`src/rtl/renkon_sched.sv`:
```
// renkon_sched: job-level loop-nest scheduler sequencing weight load, convolution and write-out per pass
module renkon_sched #(
    parameter int CORE   = 8,
    parameter int LWIDTH = 10
) (
    input  logic              clk,
    input  logic              rst,
    input  logic              req,
    input  logic [LWIDTH-1:0] total_out,
    input  logic [LWIDTH-1:0] total_in,
    output logic              ack,
    output logic              ker_start,
    input  logic              ker_done,
    output logic              conv_start,
    input  logic              conv_done,
    output logic              out_start,
    input  logic              out_done,
    output logic              first_in,
    output logic              last_in,
    output logic [LWIDTH-1:0] out_base,
    output logic [LWIDTH-1:0] in_idx,
    output logic [LWIDTH-1:0] out_num
);
    typedef enum logic [2:0] {IDLE, WLOAD, WWAIT, CONV, CWAIT, OUT, OWAIT} state_t;
    localparam logic [LWIDTH:0] CORE_X = (LWIDTH + 1)'(CORE);
    state_t state;
    logic [LWIDTH-1:0] tot_out, tot_in;
    logic [LWIDTH:0] base_x, rem;
    logic busy, pass_last, tile_last;
    // Tile arithmetic is one bit wider so out_base+CORE never wraps.
    assign busy      = state != IDLE;
    assign base_x    = {1'b0, out_base};
    assign rem       = {1'b0, tot_out} - base_x;
    assign tile_last = base_x + CORE_X >= {1'b0, tot_out};
    assign pass_last = in_idx == tot_in - LWIDTH'(1);
    assign ack        = !busy;
    assign ker_start  = state == WLOAD;
    assign conv_start = state == CONV;
    assign out_start  = state == OUT;
    assign first_in   = busy && in_idx == '0;
    assign last_in    = busy && pass_last;
    assign out_num    = !busy ? '0 : rem > CORE_X ? LWIDTH'(CORE) : rem[LWIDTH-1:0];
    always_ff @(posedge clk or posedge rst) begin
        if (rst) begin
            state    <= IDLE;
            tot_out  <= '0;
            tot_in   <= '0;
            out_base <= '0;
            in_idx   <= '0;
        end else begin
            case (state)
                IDLE: if (req && total_out != '0 && total_in != '0) begin
                    tot_out  <= total_out;
                    tot_in   <= total_in;
                    out_base <= '0;
                    in_idx   <= '0;
                    state    <= WLOAD;
                end
                WLOAD: state <= WWAIT;
                WWAIT: if (ker_done) state <= CONV;
                CONV:  state <= CWAIT;
                CWAIT: if (conv_done) begin
                    if (pass_last) state <= OUT;
                    else begin
                        in_idx <= in_idx + LWIDTH'(1);
                        state  <= WLOAD;
                    end
                end
                OUT: state <= OWAIT;
                OWAIT: if (out_done) begin
                    if (tile_last) state <= IDLE;
                    else begin
                        out_base <= out_base + LWIDTH'(CORE);
                        in_idx   <= '0;
                        state    <= WLOAD;
                    end
                end
                default: state <= IDLE;
            endcase
        end
    end
endmodule

```
`config.mk`:
```
export PLATFORM = ihp-sg13g2
export DESIGN_NAME = renkon_sched
export DESIGN_NICKNAME = d
export VERILOG_FILES = /design/src/rtl/renkon_sched.sv
export SDC_FILE = /design/constraint.sdc
export NUM_CORES = 1
export LEC_CHECK = 0
export BUFFER_PORTS_ARGS = -buffer_cell sg13g2_buf_4
export CAP_MARGIN = 20
export CORE_MARGIN = 35
export CORE_UTILIZATION = 40
export DETAILED_ROUTE_END_ITERATION = 8
export MAX_ROUTING_LAYER = Metal4
export SYNTH_ARGS = -nofsm -noshare
export SYNTH_HDL_FRONTEND = slang
export SYNTH_SLANG_ARGS = --single-unit
```
`constraint.sdc`:
```
create_clock -name clk -period 1.85 [get_ports clk]
set_input_delay 0.185 -clock clk [delete_from_list [all_inputs] [get_ports clk]]
set_output_delay 0.185 -clock clk [all_outputs]
set_load 0.01 [all_outputs]
```
==> results.toml, run 1 <==
[run_status]
status = "complete, but fails checks"
violations = "setup timing"

[drt]
first_pass_iters = 4
viasPerCell = 6.18
ant_nets = 0
vias = 2762
wl_um = 12000
drt_iter0_markers = 182
wl_per_cell_um = 27.0
route.detailed.drc = 0

[placed_design]
dp_slack_ns = 0.00611
dpl_cell_area_mm2 = 0.00596
port_buffers = 52
dp_hpwl_um = 9840
place_congestion = 0.634

[critical_path]
worst-setup-path-type = "reg2out"
cp_slowest_cell = "dfrbpq_2"
rr_worst_depth = 9
worstPathMaxFanout = 5
crit_path_start_kind = "flip-flop"
arrival_ns = 1.67
max_stage_delay_ns = 0.22
crit_path_cell_trace = "xnor2_1, buf_1, buf_1, buf_1, buf_1, buf_1, buf_1, buf_1, buf_1, buf_1, nand4_1, a21oi_2, and2_1, buf_8"
crit_family = "buffers and inverters"
required_ns = 1.66
critPathCaptureType = "output pin"
r2r-start = "tot_in[1]$_DFFE_PP0P_"
r2r-end = "in_idx[1]$_DFFE_PP0P_"
cpMostUsedCell = "buf_1"
critPathBufInv = 10
rrSetupSlack_ns = 0.15

[global_routing]
grt_pass1_wl_um = 18200
overflow = 0
grt_pass1_vias = 2745
grt_max_degree = 9
antenna_found_initial = 0
grtUsageTotal_pct = 6.50

[min_path]
min_path_cells = 2
min_from = "total_in[4]"
worstHoldEndpoint = "tot_in[4]$_DFFE_PP0P_"
hold_path_class = "in2reg"

[floorplan]
die_h_um = 184
num_tap_cells = 0
ioPinCount = 62
coreArea_mm2 = 0.0125
start_util_pct = 41.9
placement_rows = 29
die_area_mm2 = 0.0339
die_w_um = 184

[logic_synthesis]
yosysTopAreaCell = "dfrbpq_1"
yosysMostFrequentCell = "dfrbpq_1"
yosysSeqAreaShare_pct = 37.5
avgSynthCellArea_um2 = 14.6
yosysWarnings = 1
netlist_instances = 357
synth_common_cells = "dfrbpq_1 (40), nor2_1 (27), o21ai_1 (27), a21oi_1 (24), inv_1 (24)"
synth_ff_type = "dfrbpq_1"
ys_seq_elements = 40
synth.distinct_cells = 34
syn_area_mm2 = 0.00522
synthTopCellsByArea = "dfrbpq_1 (38%), mux2_1 (8.0%), o21ai_1 (4.7%)"
yosysTopAreaCellShare_pct = 37.5

[timing]
final-setup-viol-count = 3
tightest_slew_ns = 0.293
fmax_mhz = 539
drv_fanout = 0
worst_slack_ns = -0.00621
skew_ns = 0.00897
relSlewSlack_pct = 88.3
rsz0062_at_grt = "true"
final-hold-violation-count = 0
whs_ns = 0.156
finalCritPeriodShare_pct = 100
slew_violations = 0
fin_crit_ns = 1.86

[clock_network]
cts_tree = "built"
cts.clk_slew.worst_paths_ns = 0.04
cts-htree-levels = 3
cts-root-buf = "buf_4"
clk_path_buf_depth = 2
clk_latency_ns = 0.22
cts_buffers = 9
clkSinkCount = 40

[cells_and_area]
final_cell_area_mm2 = 0.00626
diodes = 0
layout-drive-gt1-share_pct = 18.6
fillCellCount = 737
fin_nets = 475
areaGrowthSynthToFinish_pct = 19.9

[power_and_ir_drop]
p_per_area_mw_per_mm2 = 588
power.leakage_nw = 423
power_mw = 3.68
max-vdd-ir-drop_mv = 11.4

[run]
cap_violations = 0
==> layout by cell type, fill, tap and decap left out, types with 4 or more instances in the layout <==
cell	n
buf_4	59
buf_1	41
dfrbpq_1	36
nor2_1	27
o21ai_1	27
inv_1	24
a21oi_1	23
mux2_1	23
nand2_1	22
nand3_1	20
and2_1	14
nand2b_1	14
nor3_1	11
nor2b_1	11
a22oi_1	10
nor4_1	9
tielo	9
xnor2_1	8
a221oi_1	7
and3_1	5
nand4_1	5
a21o_1	5
buf_2	5
xor2_1	4
dfrbpq_2	4
==> final cells by class <==
type                    instances  area [um^2]  share of cell area (%)
multi-input cells             266         2830                    45.2
flip-flops and latches         40         1970                    31.4
repair buffers                 99         1140                    18.2
clock buffers                   9          131                    2.09
inverters                      24          131                    2.09
tie cells                       9         65.3                    1.04
==> per-stage QoR <==
stage	util (%)	setup TNS [ns]	instances
2_1_floorplan	-	0	365
3_3_place_gp	47.8	0	425
3_5_place_dp	47.8	0	425
4_1_cts	49.7	0	445
5_1_grt	50.2	-0.419	447
6_report	50.2	-0.0154	447
==> flip-flops by register name, indices dropped and copies added (netlist names) <==
name      count
in_idx       10
tot_in       10
state         3
out_base      7
tot_out      10
==> cell families after synthesis <==
| family | after synthesis | share of synthesized area (%) |
|---|---|---|
| compound gates | 73 | 14.1 |
| xor+xnor | 12 | 3.34 |
| buf+inv | 50 | 8.72 |
| flops | 40 | 37.5 |
| mux | 23 | 8.00 |
| other cells | 1 | 0.139 |
| simple gates | 158 | 28.2 |
==> what timing repair did <==
action,in CTS,in global routing
pin swaps,4,6
setup buffers,11,2
setup endpoints to repair,7,22
hold buffers,0,0
resized for setup,5,11
==> power by group <==
part	internal (mW)	switching, mW	total (mW)
logic	0.745	0.689	1.43
clock network	0.178	0.192	0.371
registers	1.60	0.274	1.88
total	2.52	1.16	3.68
==> how the worst max path moves through the flow <==
stage,start,to,slack (ns),cells after the start
floorplan,out_base[4]$_DFFE_PP0P_,in_idx[0]$_DFFE_PP0P_,0.26,11
global placement,out_base[3]$_DFFE_PP0P_,in_idx[6]$_DFFE_PP0P_,0.04,10
detailed placement,out_base[3]$_DFFE_PP0P_,in_idx[6]$_DFFE_PP0P_,0.006,10
CTS,out_base[3]$_DFFE_PP0P_,out_num[1],0.0008,10
global route,out_base[4]$_DFFE_PP0P_,out_num[2],-0.14,9
finish,out_base[4]$_DFFE_PP0P_,out_num[1],-0.006,14
==> routing by layer <==
| layer | vias up | wire length [um] | share of wire (%) | GRT usage [%] |
|---|---|---|---|---|
| Metal1 | 1451 | - | - | - |
| Metal2 | 1261 | 6420 | 53 | 11.3 |
| Metal3 | 50 | 5440 | 45 | 7.82 |
| Metal4 | 0 | 196 | 1.6 | 0 |
| Metal5 | - | 0 | 0 | - |
(Power assumes the default switching activity.)
==> run 2: changes to the inputs <==
CORE_MARGIN = 20   (was 35)
SKIP_LAST_GASP = 1   (was not set)
clock period = 1.6 ns   (was 1.85 ns; I/O delays follow)
==> run 2 against run 1 <==
Against the previous run: the flow still finishes with violations (setup timing); sequential cell count unchanged; register-to-register slack got worse by 0.26 ns; combinational power increased by 29%; non-clock buffer count increased by 37; routed wire length increased by 1.5%; clock skew decreased by 0.00077 ns; total power increased by 20%; sequential share of layout area decreased by 2.1 points; clock power increased by 18%.
==> results.toml, run 2 (same netlist as run 1, synthesis figures left out) <==
[run_status]
status = "complete, but fails checks"
violations = "setup timing"

[power_and_ir_drop]
p_clk_share_pct = 9.9
power.leakage_nw = 399
power_mw = 4.40
p_seq_share_pct = 48.3
p_per_area_mw_per_mm2 = 654
max-vdd-ir-drop_mv = 9.02
intPower_mw = 3.00
switching_share_pct = 31.9
p_switching_mw = 1.40
pwr-share-comb_pct = 41.8

[cells_and_area]
diodes = 0
multiInputGateArea_mm2 = 0.00289
layout-drive-gt1-share_pct = 23.3
finish.utilization_pct = 54.0
register_area_mm2 = 0.00197
areaGrowthSynthToFinish_pct = 28.9
fillCellCount = 722
final_common_cell = "buf_1"
fin_nets = 512
largest_registers = "in_idx x10, tot_in x10, tot_out x10"
final_cell_mix = "buf_1 (64), buf_4 (61), dfrbpq_1 (34)"

[timing]
fmax_mhz = 567
relSlewSlack_pct = 89.7
fin_crit_ns = 1.76
slew_violations = 0
finalCritPeriodShare_pct = 110
final-hold-violation-count = 0
drv_fanout = 0
rsz0062_at_grt = "true"
skew_ns = 0.00820
final-setup-viol-count = 21
tightest_slew_ns = 0.257
worst_slack_ns = -0.164

[clock_network]
clk_path_buf_depth = 2
cts_buffers = 9
cts-root-buf = "buf_4"
cts_tree = "built"
hold_buffers = 0
clkSinkCount = 40
clk_latency_ns = 0.23
cts-htree-levels = 3
cts.clk_slew.worst_paths_ns = 0.05

[min_path]
min_path_cells = 2
hold_path_class = "in2reg"

[critical_path]
crit_path_start_kind = "flip-flop"
worst-setup-path-type = "reg2out"
worstPathMaxFanout = 5
rr_worst_depth = 13
arrival_ns = 1.60
required_ns = 1.44
rrSetupSlack_ns = -0.11
critPathCaptureType = "output pin"

[drt]
dr_wl_metal3_um = 5260
dr_wl_metal4_um = 445
wl_um = 12200
vias = 2936
first_pass_iters = 4
route.detailed.drc = 0
drt-metal2-wl_um = 6520
viasPerCell = 6.07
ant_nets = 0
drt_iter0_markers = 154
wl_per_cell_um = 25.3

[floorplan]
coreArea_mm2 = 0.0125
placement_rows = 29
die_area_mm2 = 0.0238
die_w_um = 154
start_util_pct = 41.9
num_tap_cells = 0
ioPinCount = 62
die_h_um = 154

[global_routing]
antenna_found_initial = 0
grt_pass1_vias = 2977
grt_pass1_wl_um = 19300
grt_max_degree = 9
overflow = 0
grtUsageTotal_pct = 9.92

[run]
cap_violations = 0

[placed_design]
dp_hpwl_um = 9520
port_buffers = 52
place_congestion = 0.628
run 2: timing repair:
| item | in CTS | in global routing |
|---|---|---|
| setup endpoints to repair | 21 | 23 |
| gates resized for setup | 24 | 20 |
| pin swaps | 22 | 16 |
| setup buffers | 15 | 8 |
run 2: final cells by class:
type                    instances  share of cell area, %
flip-flops and latches         40                   29.3
repair buffers                136                   22.9
inverters                      24                   1.97
multi-input cells             266                   43.0
tie cells                       9                  0.971
clock buffers                   9                   1.94
run 2: worst paths after layout:
kind / endpoint / from
hold / removal: tot_out[6]$_DFFE_PP0P_ / total_out[6]
min in group asynchronous: state[0]$_DFFE_PP0P_ / rst
setup reg to reg: out_base[5]$_DFFE_PP0P_ / out_base[4]$_DFFE_PP0P_
hold reg to reg: in_idx[6]$_DFFE_PP0P_ / in_idx[6]$_DFFE_PP0P_
max in group asynchronous: tot_in[0]$_DFFE_PP0P_ / rst
setup / recovery: out_num[1] / out_base[4]$_DFFE_PP0P_
run 2: critical path, cell delays in order, from the launching register on:
cell and delay [ns]:
dfrbpq_2 0.22, xnor2_1 0.13, mux2_1 0.20, nor4_2 0.14
nand4_1 0.13, nor3_1 0.11, nand3_1 0.13, a21oi_2 0.11
and2_1 0.12, buf_4 0.09
run 2: power by group through the flow:
| stage | logic, mW | clock network (mW) | registers (mW) |
|---|---|---|---|
| floorplan | 1.14 | 0 | 2.08 |
| global placement | 1.68 | 0 | 2.12 |
| detailed placement | 1.72 | 0 | 2.12 |
| CTS | 1.81 | 0.449 | 2.12 |
| global route | 2.02 | 0.483 | 2.17 |
| finish | 1.84 | 0.436 | 2.13 |
run 2: metal layers:
layer | GRT usage, % | up-vias | part of all wire [%]
Metal1 | - | 1526 | -
Metal4 | 0.0771 | 0 | 3.6
Metal5 | - | - | 0
Metal3 | 10.9 | 86 | 43
Metal2 | 18.5 | 1324 | 53
run 2: per-stage QoR:
step                      TNS, ns  instances  setup WS [ns]  hold WS [ns]  area (um^2)
after floorplan                 0        365        0.00757         0.291         5280
after global placement     -0.275        456        -0.0426         0.313         6210
after detailed placement    -1.70        456         -0.107         0.311         6210
after CTS                  -0.768        479         -0.139         0.101         6560
after global routing        -4.02        484         -0.296        0.0940         6730
final                       -1.73        484         -0.164         0.116         6730
